`config.mk`:
```
export PLATFORM = ihp-sg13g2
export DESIGN_NAME = led_sequencer
export DESIGN_NICKNAME = d
export VERILOG_FILES = /design/src/rtl/led_seq_pkg.sv /design/src/rtl/tick_prescaler.sv /design/src/rtl/led_sequencer.sv
export SDC_FILE = /design/constraint.sdc
export NUM_CORES = 1
export LEC_CHECK = 0
export ABC_AREA = 0
export ABC_CLOCK_PERIOD_IN_PS = 4600
export BUFFER_PORTS_ARGS = -buffer_cell sg13g2_buf_2
export CORE_MARGIN = 30
export CORE_UTILIZATION = 60
export DETAILED_ROUTE_END_ITERATION = 6
export PLACE_DENSITY = 0.84
export RECOVER_POWER = 100
export SLEW_MARGIN = 15
export SYNTH_ARGS = -nofsm -noshare
export SYNTH_HDL_FRONTEND = slang
export SYNTH_SLANG_ARGS = --single-unit
```
`constraint.sdc`:
```
create_clock -name CLK -period 4.6 [get_ports CLK]
set_input_delay 0.69 -clock CLK [delete_from_list [all_inputs] [get_ports CLK]]
set_output_delay 0.69 -clock CLK [all_outputs]
set_load 0.005 [all_outputs]
```
`src/rtl/led_seq_pkg.sv`:
```
// Shared mode, start-pattern and direction definitions for the LED sequencer.
package led_seq_pkg;

  typedef enum logic [1:0] {
    MODE_COUNT  = 2'd0,
    MODE_WALK   = 2'd1,
    MODE_BOUNCE = 2'd2,
    MODE_BLINK  = 2'd3
  } mode_e;

  localparam logic [3:0] START_COUNT  = 4'b0000;
  localparam logic [3:0] START_WALK   = 4'b0001;
  localparam logic [3:0] START_BOUNCE = 4'b0001;
  localparam logic [3:0] START_BLINK  = 4'b1111;

  localparam logic DIR_LEFT  = 1'b0;
  localparam logic DIR_RIGHT = 1'b1;

  function automatic logic [3:0] start_pattern(input mode_e mode);
    case (mode)
      MODE_COUNT:  return START_COUNT;
      MODE_WALK:   return START_WALK;
      MODE_BOUNCE: return START_BOUNCE;
      default:     return START_BLINK;
    endcase
  endfunction

  function automatic logic is_onehot(input logic [3:0] v);
    return (v != 4'd0) && ((v & (v - 4'd1)) == 4'd0);
  endfunction

endpackage

```
`src/rtl/tick_prescaler.sv`:
```
// Synchronous prescaler: tick is high in a cycle whose edge ends a DIV+1 period.
module tick_prescaler #(
  parameter int DIV_W = 24
) (
  input  logic             CLK,
  input  logic             RST,
  input  logic [DIV_W-1:0] DIV,
  input  logic             PAUSE,
  output logic             tick
);

  logic [DIV_W-1:0] cnt;

  // >= rather than == so a DIV lowered below cnt fires at once instead of wrapping.
  assign tick = !PAUSE && (cnt >= DIV);

  always_ff @(posedge CLK) begin
    if (RST) begin
      cnt <= '0;
    end else if (!PAUSE) begin
      if (cnt >= DIV) cnt <= '0;
      else            cnt <= cnt + DIV_W'(1);
    end
  end

endmodule

```
`src/rtl/led_sequencer.sv`:
```
// LED pattern sequencer advanced by a prescaler tick; four display modes.
// Optional PWM dimming with a DUTY input when LED_SEQ_DIM_EN is defined.
module led_sequencer
  import led_seq_pkg::*;
#(
  parameter int         DIV_W    = 24,
  parameter logic [1:0] RST_MODE = 2'd0
) (
  input  logic             CLK,
  input  logic             RST,
  input  logic [DIV_W-1:0] DIV,
  input  logic [1:0]       MODE,
  input  logic             PAUSE,
`ifdef LED_SEQ_DIM_EN
  input  logic [7:0]       DUTY,
`endif
  output logic             TICK,
  output logic [3:0]       LED,
  output logic [2:0]       fsm_state
);

  logic       tick;
  mode_e      mode_req, mode_r, mode_nxt;
  logic       dir_r, dir_nxt;
  logic [3:0] led_r, led_nxt;
  logic       tick_r;

  tick_prescaler #(.DIV_W(DIV_W)) u_prescaler (
    .CLK   (CLK),
    .RST   (RST),
    .DIV   (DIV),
    .PAUSE (PAUSE),
    .tick  (tick)
  );

  assign mode_req = mode_e'(MODE);

  // State register: TICK is registered alongside the pattern so both change together.
  always_ff @(posedge CLK) begin
    if (RST) begin
      mode_r <= mode_e'(RST_MODE);
      dir_r  <= DIR_LEFT;
      led_r  <= 4'b0000;
      tick_r <= 1'b0;
    end else begin
      tick_r <= tick;
      if (tick) begin
        mode_r <= mode_nxt;
        dir_r  <= dir_nxt;
        led_r  <= led_nxt;
      end
    end
  end

  // Next-state logic, only consumed on a tick.
  always_comb begin
    mode_nxt = mode_r;
    dir_nxt  = dir_r;
    led_nxt  = led_r;
    if (mode_req != mode_r) begin
      mode_nxt = mode_req;
      led_nxt  = start_pattern(mode_req);
      dir_nxt  = DIR_LEFT;
    end else begin
      case (mode_r)
        MODE_COUNT: led_nxt = led_r + 4'd1;
        MODE_WALK: begin
          if (!is_onehot(led_r)) led_nxt = START_WALK;
          else                   led_nxt = {led_r[2:0], led_r[3]};
        end
        MODE_BOUNCE: begin
          if (!is_onehot(led_r)) begin
            led_nxt = START_BOUNCE;
            dir_nxt = DIR_LEFT;
          end else if (dir_r == DIR_LEFT) begin
            if (led_r == 4'b1000) begin
              led_nxt = 4'b0100;
              dir_nxt = DIR_RIGHT;
            end else begin
              led_nxt = led_r << 1;
            end
          end else begin
            if (led_r == 4'b0001) begin
              led_nxt = 4'b0010;
              dir_nxt = DIR_LEFT;
            end else begin
              led_nxt = led_r >> 1;
            end
          end
        end
        MODE_BLINK: led_nxt = ~led_r;
      endcase
    end
  end

`ifdef LED_SEQ_DIM_EN
  logic [7:0] pwm;

  always_ff @(posedge CLK) begin
    if (RST) pwm <= 8'd0;
    else     pwm <= pwm + 8'd1;
  end

  always_comb begin
    LED       = led_r & {4{pwm < DUTY}};
    TICK      = tick_r;
    fsm_state = {mode_r, dir_r};
  end
`else
  always_comb begin
    LED       = led_r;
    TICK      = tick_r;
    fsm_state = {mode_r, dir_r};
  end
`endif

endmodule

```
# == Word-level counts from Yosys, hierarchy flattened ==
# Cells that the tools add are included.
# word_totals
regBits,32
word_cells,45
output_inout_bits,8
input_bits,29
# classes
n_mux,15
bitwise_logic,2
n_lt_le_gt_ge,1
addsub,3
n_eq_ne,8
reduce_logical,11
# op_table
op,n
"adder 24 x 1 -> 24 bit, second input constant",1
greater-or-equal comparator 24 bit,1
two-way mux 24 bit,1
two-way mux 4 bit,5
case mux 4 bit (4 select lines),1
case mux 4 bit (2 select lines),1
"equality test 2 bit, second input constant",3
two-way mux 1 bit,6
"adder 4 x 1 -> 4 bit, second input constant",1
AND 4 bit,1
"equality test 2 x 1 -> 1 bit, second input constant",2
"equality test 4 x 1 -> 1 bit, second input constant",1
"equality test 4 bit, second input constant",1
logical NOT 2 bit,2
logical NOT 4 bit,1
inverter 4 bit,1
AND reduction 2 bit,2
nonzero test 4 bit,1
"subtractor 4 x 1 -> 4 bit, second input constant",1
two-way mux 3 bit,1
logical AND 1 bit,2
inequality test 2 bit,1
nonzero test 2 bit,1
OR reduction 2 bit,1
logical NOT 1 bit,1

# == Depth between registers and ports, before layout ==
# Gate-level depths: netlist (run 1).
# depth
word_depth,7
depth_mapped,9
mapped_depth_nobuf,8

# == Modules after synthesis ==
# Synthesis (run 1) repeated with hierarchy kept, for this count alone.
# hier_totals
hier_cells,324
hier_area_um2,4515.8
# by_module_without_submodules
module,area_each_um2,cells_each,seq_area_each_um2,n_inst
tick_prescaler,3182.3,219,1175.7,1
led_sequencer,1333.5,105,391.9,1

# == Worst setup path after synthesis (run 1) ==
# OpenSTA, ideal clock, no wires.
# synth_timing
path_kind,input-to-reg
start,input port DIV[23]
end,register u_prescaler.cnt[13]
arrival_time_ps,1822
path_buffers,1
required_ps,4481
cell_stages,8
slack_ps,2659
setup_ps,119
cell_sequence,nor2b_1 -> nor4_1 -> nand3_1 -> nor4_1 -> nor3_2 -> o21ai_1 -> buf_8 -> nor2_1
# synth_via
elab_chain_len,2
# synth_lines
item,line_no,rtl
start: declaration,led_sequencer.sv:11,"input logic [DIV_W-1:0] DIV,"
greater-or-equal comparator 24 bit,tick_prescaler.sv:21,if (cnt >= DIV) cnt <= '0;
two-way mux 24 bit,tick_prescaler.sv:21,
end signal: assignment,tick_prescaler.sv:22,else cnt <= cnt + DIV_W'(1);
end: declaration,tick_prescaler.sv:12,logic [DIV_W-1:0] cnt;
# Every way passes these cells.
# A chain may end at the register's enable or synchronous reset.

# == Worst setup path in the final report (run 1) ==
# layout_timing
start,input port DIV[19]
end,register u_prescaler.cnt[18]
# The elaborated chain is that of the path after synthesis.

==> results.json, run 1 <==
{
  "period_share": 0.518,
  "hpwlAfterDp_um": 6580,
  "max-vdd-ir-drop_mv": 1.05,
  "slowest_stage": "nor3_1",
  "drv_cap": 0,
  "place_congestion": 0.500,
  "ys_types": 31,
  "status": "completed",
  "wl_metal3_um": 3490,
  "min_from": "u_prescaler.cnt[0]$_SDFFE_PP0N_",
  "crit_cells": 12,
  "worst_setup_path_end_kind": "flip-flop",
  "dr.pass1.iters": 4,
  "fp.dieW_um": 145,
  "setup_tns_ns": 0,
  "cts_root_buffer": "buf_4",
  "cp.arrival_ns": 2.48,
  "cts-htree-levels": 3,
  "rows": 22,
  "setup_violations": 0,
  "vias": 2274,
  "num_tap_cells": 0,
  "wl_metal4_um": 226,
  "start_util": 0.620,
  "cp.required_ns": 4.70,
  "yosysWarnings": 1,
  "cp_common_cell": "buf_1",
  "hold_depth": 2,
  "grt_overflow": 0,
  "cts_buffers": 9,
  "syn_to_final_growth_pct": 14.6,
  "synth_area_per_cell_um2": 13.6,
  "final_antenna_net_count": 0,
  "synth_ff_type": "dfrbpq_1",
  "power_mw": 0.549,
  "maxSlewViolCount": 0,
  "drc": 0,
  "clock_path_buffers": 2,
  "ios": 37,
  "slew_headroom": 0.820,
  "track_usage": 0.0542,
  "synth_cells": 323,
  "n_fill_cell": 375,
  "clock-sinks": 32,
  "worstSkewPairLatency_ns": 0.22,
  "drt_iter0_markers": 170,
  "worstMarginPinSlew_ns": 0.451,
  "layout_setup_ws_ns": 2.22,
  "slowest_delay_ns": 0.38,
  "cp_num_buf_inv": 4,
  "wl_um": 8120,
  "io_buffers": 36,
  "hold_class": "flip-flop to flip-flop",
  "die_h_um": 145,
  "antenna_found_initial": 0,
  "grt_pass1_vias": 2352,
  "post-cts-setup-buffers": 0,
  "ff2ff_path_depth": 11,
  "grt_max_degree": 9,
  "hold_viol_final": 0,
  "start_kind": "input pin",
  "fin_nets": 432,
  "critPathKind": "input pin to flip-flop",
  "n_antenna_cell": 0,
  "syn_area_um2": 4380,
  "grt_pass1_wl_um": 13400,
  "fin_hold_ws_ns": 0.350,
  "crit_start": "DIV[19]",
  "ys_ff_latch": 32,
  "regArea_um2": 1570,
  "drv_fanout": 0,
  "hold_buffers": 0,
  "multi_input_area_um2": 2550,
  "dp_worst_setup_slack_ns": 2.05,
  "skew_ns": 0.00505,
  "ctsResizeCount": 0,
  "min_period_ns": 2.38,
  "path_clk_slew_ns": 0.04,
  "fin_util": 0.710,
  "crit_chain": "buf_2 -> xor2_1 -> nor3_1 -> a221oi_1 -> nand3b_1 -> and4_1 -> nor3_1 -> o21ai_1 -> buf_1 -> buf_1 -> buf_1 -> nor2_1",
  "rr_startpoint": "u_prescaler.cnt[19]$_SDFFE_PP0N_",
  "crit_family": "simple AND/OR/NAND/NOR gates",
  "coreArea_um2": 7070,
  "drive_above_1_share": 0.0973,
  "p_leak_nw": 144,
  "wire_per_inst_um": 20.2,
  "rsz0062_at_grt": "no",
  "vias_per_cell": 5.67,
  "wl_metal2_um": 4410,
  "ys_seq_area_frac": 0.358,
  "cp_max_fo": 8,
  "dieArea_um2": 21100,
  "max_freq_ghz": 0.419,
  "cellPowerDensity_nw_per_um2": 109,
  "tritoncts": "done"
}
[sequential cells by signal, indices dropped and copies added (netlist names)]
register         cells
u_prescaler.cnt     24
mode_r               2
TICK                 1
dir_r                1
LED                  4
[cells in the mapped netlist, types with 8 or more instances]
library cell,n,area share
o21ai_1,25,0.052
a21oi_1,24,0.050
buf_1,12,0.020
nand2b_1,15,0.031
nand3_1,13,0.027
dfrbpq_1,32,0.36
nand2_1,18,0.030
xnor2_1,17,0.056
nor2_1,42,0.070
and4_1,8,0.027
inv_1,21,0.026
nor2b_1,20,0.041
nor3_1,14,0.029
xor2_1,12,0.040
[metal layers]
metal / global-route usage / vias to the layer above / share of wire
Metal4: 0.000632 / 0 / 0.028
Metal5: 0 / - / 0
Metal2: 0.137 / 973 / 0.54
Metal3: 0.0850 / 40 / 0.43
Metal1: - / 1261 / -
[path summary, 6_finish.rpt]
path                                                         end  slack (ns)
worst max-delay path            u_prescaler.cnt[18]$_SDFFE_PP0N_        2.22
worst min-delay path             u_prescaler.cnt[0]$_SDFFE_PP0N_        0.35
worst max register to register  u_prescaler.cnt[18]$_SDFFE_PP0N_        2.48
worst min register to register   u_prescaler.cnt[0]$_SDFFE_PP0N_        0.35
[cells in the final DEF (no fill, tap or decap), drive strengths merged]
master / instances
inv: 21
nor3: 16
a21oi: 24
tiehi: 32
xor2: 12
mux2: 2
nand3: 13
and3: 2
and2: 4
and4: 9
nor4: 6
a221oi: 6
nor2b: 21
nand3b: 4
dfrbpq: 32
buf: 61
or4: 1
nand2b: 15
xnor2: 17
or2: 3
nor2: 43
o21ai: 25
nand2: 18
nand4: 5
or3: 4
a22oi: 5
[through the flow]
step | area, um2 | instances
2_1_floorplan | 4600 | 354
3_3_place_gp | 4910 | 392
3_5_place_dp | 4910 | 392
4_1_cts | 5040 | 401
5_1_grt | 5020 | 401
6_report | 5020 | 401
[worst reg2reg max path, stage delays in order, from the launching register on]
cell	delay, ns
dfrbpq_1	0.24
xor2_1	0.14
nor3_1	0.06
a221oi_1	0.20
nand3b_1	0.13
and4_1	0.13
nor3_1	0.38
o21ai_1	0.15
buf_1	0.17
buf_1	0.16
buf_1	0.17
nor2_1	0.08
[logic make-up after synthesis]
| kind of cell | share of synthesized area |
|---|---|
| DFF | 0.358 |
| muxes | 0.00829 |
| other | 0.00166 |
| and+or+nand+nor | 0.345 |
| AOI/OAI and AO/OA | 0.134 |
| buffers and inverters | 0.0568 |
| xor gates and xnor gates | 0.0962 |
[where the power goes]
part,internal (mW),switching (mW)
sequential,0.378,0.00115
combinational,0.0158,0.0195
clock,0.0713,0.0637
[cell type report]
type / count / share of cell area
flip-flops and latches: 32 / 0.312
tie cells: 32 / 0.0463
repair buffers: 52 / 0.0846
inverters: 21 / 0.0228
clock buffers: 9 / 0.0260
multi-input cells: 255 / 0.508
Note: power is estimated with default switching activity, not from simulation.
==> inputs of run 2 (changes only) <==
Settings changed: ABC_CLOCK_PERIOD_IN_PS 4600 to 2000, CORE_UTILIZATION 60 to 53, PLACE_DENSITY 0.84 to 0.78.
Clock period 4.6 ns to 2 ns, I/O delays scaled along.
==> run 2 against run 1 <==
Critical path depth down 3. Highest routed layer unchanged. Via count up 0.48%. Register-to-register slack worse by 2.3 ns. Sequential power is 130% higher. Setup slack got worse by 2.0 ns. Largest power group unchanged. Utilization is 6.8 points lower. Non-clock buffer count is 2 higher. Power up 130%. Sequential cell count unchanged. Global-route usage fell by 0.42 points. Clock skew barely moved.
==> results.json, run 2 (same netlist as run 1, synthesis figures left out) <==
{
  "status": "completed",
  "ios": 37,
  "wl_metal3_um": 3610,
  "fin_nets": 434,
  "grt_max_degree": 9,
  "wl_metal4_um": 148,
  "final_common_cell": "nor2_1",
  "max_freq_ghz": 0.556,
  "largest_register_ffs": 24,
  "busiest_layer": "Metal2",
  "crit_end": "u_prescaler.cnt[8]$_SDFFE_PP0N_",
  "combPwrFrac": 0.066,
  "fp.dieW_um": 151,
  "wl_metal2_um": 4440,
  "cp_max_fo": 8,
  "hold_buffers": 0,
  "slowest_delay_ns": 0.27,
  "rr_startpoint": "u_prescaler.cnt[5]$_SDFFE_PP0N_",
  "track_usage": 0.0500,
  "p_sw_frac": 0.149,
  "skew_ns": 0.00474,
  "layout_setup_ws_ns": 0.201,
  "slew_headroom": 0.892,
  "dieArea_um2": 22800,
  "clock-sinks": 32,
  "min_period_ns": 1.80,
  "cp.arrival_ns": 1.90,
  "globalRoutemetal4Util": 0,
  "crit_chain": "nor2b_1 -> a21oi_1 -> nor4_1 -> a221oi_1 -> nor4_1 -> nor3_2 -> o21ai_1 -> buf_1 -> nor2_1",
  "ctsResizeCount": 0,
  "worstMarginPinSlew_ns": 0.270,
  "vias_per_cell": 5.67,
  "n_antenna_cell": 0,
  "cellPowerDensity_nw_per_um2": 250,
  "final_cells": 403,
  "post-cts-setup-buffers": 0,
  "wl_um": 8200,
  "wire_per_inst_um": 20.3,
  "hold_class": "input pin to flip-flop",
  "internal_power_mw": 1.07,
  "grt_overflow": 0,
  "numPlacedInstances": 394,
  "crit_start": "u_prescaler.cnt[5]$_SDFFE_PP0N_",
  "fin_hold_ws_ns": 0.284,
  "top_register": "u_prescaler.cnt",
  "setup_violations": 0,
  "max-vdd-ir-drop_mv": 3.49,
  "final_antenna_net_count": 0,
  "worstSkewPairLatency_ns": 0.22,
  "rows": 23,
  "sequentialPowerShare": 0.693,
  "grt_pass1_wl_um": 12900,
  "cts_root_buffer": "buf_4",
  "p_switching_mw": 0.187,
  "drv_fanout": 0,
  "cts_buffers": 9,
  "path_clk_slew_ns": 0.04,
  "cp_common_cell": "nor4_1",
  "rsz0062_at_grt": "no",
  "io_buffers": 36,
  "grt_pass1_vias": 2214,
  "slowest_stage": "o21ai_1",
  "place_area_um2": 4930,
  "clock_path_buffers": 2,
  "r2r-end": "u_prescaler.cnt[8]$_SDFFE_PP0N_",
  "period_share": 0.899,
  "dp_worst_setup_slack_ns": 0.0827,
  "drv_cap": 0,
  "start_kind": "flip-flop",
  "reg2reg_slack_ns": 0.20,
  "tritoncts": "done",
  "layout_common_cells": "nor2_1 (43), dfrbpq_1 (32), tiehi (32)",
  "final_cell_area_um2": 5040,
  "setup_tns_ns": 0,
  "start_util": 0.558,
  "drt_iter0_markers": 193,
  "cts-htree-levels": 3,
  "dr.pass1.iters": 4,
  "coreArea_um2": 7850,
  "maxSlewViolCount": 0,
  "cp.required_ns": 2.10,
  "critPathKind": "flip-flop to flip-flop",
  "num_tap_cells": 0,
  "drive_above_1_share": 0.104,
  "drc": 0,
  "place_congestion": 0.501,
  "hold_viol_final": 0,
  "vias": 2285,
  "pwr-share-clk": 0.241,
  "syn_to_final_growth_pct": 15.1,
  "die_h_um": 151,
  "metal2_usage": 0.131,
  "p_leak_nw": 188,
  "worst_setup_path_end_kind": "flip-flop",
  "metal3_usage": 0.0757,
  "antenna_found_initial": 0,
  "hpwlAfterDp_um": 6690,
  "ff2ff_path_depth": 9
}
## run 2: changes by cell type in the layout (fill, tap and decap cells not counted), sizes merged
cell / before / now
buf: 61 / 63
## run 2: power by group through the flow
| stage | sequential [mW] | combinational, mW | clock, mW |
|---|---|---|---|
| CTS | 0.871 | 0.0813 | 0.314 |
| global placement | 0.881 | 0.0791 | 0 |
| global route | 0.871 | 0.0926 | 0.334 |
| detailed placement | 0.881 | 0.0810 | 0 |
| finish | 0.872 | 0.0826 | 0.303 |
| floorplan | 0.880 | 0.0528 | 0 |
## run 2: area by class of cell
| cell class | count | area, um2 |
|---|---|---|
| Fill cell | 451 | 2810 |
| Multi-Input combinational cell | 255 | 2550 |
| Sequential cell | 32 | 1570 |
| Timing Repair Buffer | 54 | 445 |
| Tie cell | 32 | 232 |
| Clock buffer | 9 | 131 |
| Inverter | 21 | 114 |
## run 2: per-stage QoR
stage / power (mW) / utilization
after floorplan: 0.933 / -
after global placement: 0.960 / 0.628
after detailed placement: 0.962 / 0.628
after CTS: 1.27 / 0.645
after global routing: 1.30 / 0.642
final: 1.26 / 0.642
## run 2: per-layer routing
layer,share of wire,up-vias
Metal5,0,-
Metal4,0.018,0
Metal3,0.44,55
Metal1,-,1261
Metal2,0.54,969
## run 2: worst min path at each step
stage / startpoint / to / depth (start not counted)
CTS: MODE[1] / mode_r[1]$_SDFFE_PP0P_ / 3
global route: MODE[1] / mode_r[1]$_SDFFE_PP0P_ / 3
floorplan: u_prescaler.cnt[23]$_SDFFE_PP0N_ / u_prescaler.cnt[23]$_SDFFE_PP0N_ / 2
finish: MODE[1] / mode_r[1]$_SDFFE_PP0P_ / 3
global placement: u_prescaler.cnt[23]$_SDFFE_PP0N_ / u_prescaler.cnt[23]$_SDFFE_PP0N_ / 2
detailed placement: u_prescaler.cnt[23]$_SDFFE_PP0N_ / u_prescaler.cnt[23]$_SDFFE_PP0N_ / 2
## run 2: critical path: cells and delay by family, from the launching register on
kind                   cells  cell delay (ns)
AND/OR/NAND/NOR            5             0.80
AO/OA/AOI/OAI              3             0.45
flip-flops                 1             0.23
buffers and inverters      1             0.19
==> inputs of run 3 (changes only) <==
Settings changed: ABC_CLOCK_PERIOD_IN_PS 2000 to 2300, CORE_UTILIZATION 53 to 60, PLACE_DENSITY 0.78 to 0.84.
Clock period 2 ns to 2.3 ns, I/O delays scaled along.
==> run 3 against run 2 <==
Sequential power fell by 13%. Sequential share of layout area is 0.12 points higher. Die area decreased by 7.1%. Clock power decreased by 11%. Setup slack improved by 0.090 ns. Combinational power shrank 13%. First-iteration DRC count is 15% higher.
==> results.json, run 3 (same netlist as run 1, synthesis figures left out) <==
{
  "wire_per_inst_um": 21.1,
  "final_cell_area_um2": 5020,
  "ios": 37,
  "worst_setup_path_end_kind": "flip-flop",
  "cellPowerDensity_nw_per_um2": 219,
  "slowest_delay_ns": 0.38,
  "crit_cells": 9,
  "fin_hold_ws_ns": 0.319,
  "hpwlAfterDp_um": 6900,
  "hold_buffers": 0,
  "fin_nets": 432,
  "numPlacedInstances": 392,
  "die_h_um": 145,
  "cp.required_ns": 2.39,
  "largest_register_ffs": 24,
  "drive_above_1_share": 0.102,
  "dr.pass1.iters": 4,
  "rsz0062_at_grt": "no",
  "p_leak_nw": 147,
  "dp_worst_setup_slack_ns": 0.266,
  "cts-htree-levels": 3,
  "tritoncts": "done",
  "final_antenna_net_count": 0,
  "worstSkewPairLatency_ns": 0.22,
  "cp_num_buf_inv": 1,
  "final_cells": 401,
  "cp_common_cell": "nor3_1",
  "start_util": 0.620,
  "crit_family": "simple AND/OR/NAND/NOR gates",
  "cp.arrival_ns": 2.10,
  "syn_to_final_growth_pct": 14.7,
  "drc": 0,
  "maxSlewViolCount": 0,
  "cts_buffers": 9,
  "drt_iter0_markers": 222,
  "slew_headroom": 0.821,
  "rr_startpoint": "u_prescaler.cnt[19]$_SDFFE_PP0N_",
  "critPathKind": "flip-flop to flip-flop",
  "period_share": 0.873,
  "skew_ns": 0.00404,
  "status": "completed",
  "vias": 2346,
  "slowest_stage": "nor3_1",
  "cp_max_fo": 8,
  "reg2reg_slack_ns": 0.29,
  "grt_pass1_vias": 2294,
  "crit_start": "u_prescaler.cnt[19]$_SDFFE_PP0N_",
  "num_tap_cells": 0,
  "cts_root_buffer": "buf_4",
  "layout_common_cells": "nor2_1 (42), dfrbpq_1 (32), tiehi (32)",
  "rows": 22,
  "coreArea_um2": 7070,
  "top_register": "u_prescaler.cnt",
  "path_clk_slew_ns": 0.04,
  "drv_fanout": 0,
  "max_freq_ghz": 0.498,
  "io_buffers": 36,
  "r2r-end": "u_prescaler.cnt[16]$_SDFFE_PP0N_",
  "post-cts-setup-buffers": 0,
  "start_kind": "flip-flop",
  "clock_path_buffers": 2,
  "worstMarginPinSlew_ns": 0.448,
  "wl_um": 8460,
  "max-vdd-ir-drop_mv": 1.84,
  "min_from": "u_prescaler.cnt[23]$_SDFFE_PP0N_",
  "place_area_um2": 4950,
  "grt_max_degree": 9,
  "final_common_cell": "nor2_1",
  "clock-sinks": 32,
  "grt_pass1_wl_um": 13700,
  "antenna_found_initial": 0,
  "ff2ff_path_depth": 9,
  "fp.dieW_um": 145,
  "crit_chain": "xor2_1 -> nor3_1 -> a221oi_1 -> nand3b_1 -> and4_1 -> nor3_1 -> o21ai_1 -> buf_1 -> nor2_1",
  "place_congestion": 0.500,
  "vias_per_cell": 5.85,
  "track_usage": 0.0549,
  "drv_cap": 0,
  "ctsResizeCount": 0,
  "setup_tns_ns": 0,
  "hold_class": "flip-flop to flip-flop",
  "n_antenna_cell": 0,
  "layout_setup_ws_ns": 0.291,
  "setup_violations": 0,
  "crit_end": "u_prescaler.cnt[16]$_SDFFE_PP0N_",
  "dieArea_um2": 21100,
  "hold_viol_final": 0,
  "grt_overflow": 0,
  "min_period_ns": 2.01
}
## run 3: cell types whose count changed in the layout (fill, tap and decap cells not counted)
cell / before / now
nor2_2: 0 / 1
nor2_1: 43 / 42
nor3_1: 14 / 15
nor3_2: 2 / 1
buf_1: 25 / 24
buf_2: 29 / 28
## run 3: stage by stage
step	total power [mW]	utilization
after floorplan	0.811	-
after global placement	0.838	0.700
after detailed placement	0.840	0.700
after CTS	1.11	0.719
after global routing	1.13	0.711
final	1.10	0.711
## run 3: how the worst min path moves through the flow
stage / endpoint / slack [ns] / cells after the start
final: u_prescaler.cnt[23]$_SDFFE_PP0N_ / 0.32 / 2
after detailed placement: u_prescaler.cnt[23]$_SDFFE_PP0N_ / 0.30 / 2
after global routing: mode_r[1]$_SDFFE_PP0P_ / 0.32 / 3
after floorplan: u_prescaler.cnt[23]$_SDFFE_PP0N_ / 0.28 / 2
after global placement: u_prescaler.cnt[23]$_SDFFE_PP0N_ / 0.30 / 2
after CTS: u_prescaler.cnt[23]$_SDFFE_PP0N_ / 0.31 / 2
## run 3: power breakdown
group	internal, mW	total (mW)	switching (mW)
Combinational	0.0321	0.0722	0.0401
Sequential	0.755	0.758	0.00227
Clock	0.143	0.270	0.127
## run 3: cell type report
| class | instances | area [um2] |
|---|---|---|
| clock buffers | 9 | 131 |
| fillers | 366 | 2040 |
| inverters | 21 | 114 |
| multi-input cells | 255 | 2550 |
| flip-flops and latches | 32 | 1570 |
| tie cells | 32 | 232 |
| repair buffers | 52 | 428 |
## run 3: worst reg2reg max path, stage by stage, from the launching register on
cell and delay (ns):
dfrbpq_1 0.25, xor2_1 0.13, nor3_1 0.06, a221oi_1 0.18, nand3b_1 0.12, and4_1 0.13
nor3_1 0.38, o21ai_1 0.30, buf_1 0.21, nor2_1 0.11
## run 3: per-layer routing
layer	routed length [um]	part of all wire	track usage
Metal2	4660	0.55	0.152
Metal3	3370	0.40	0.0762
Metal4	434	0.051	0
Metal5	0	0	0
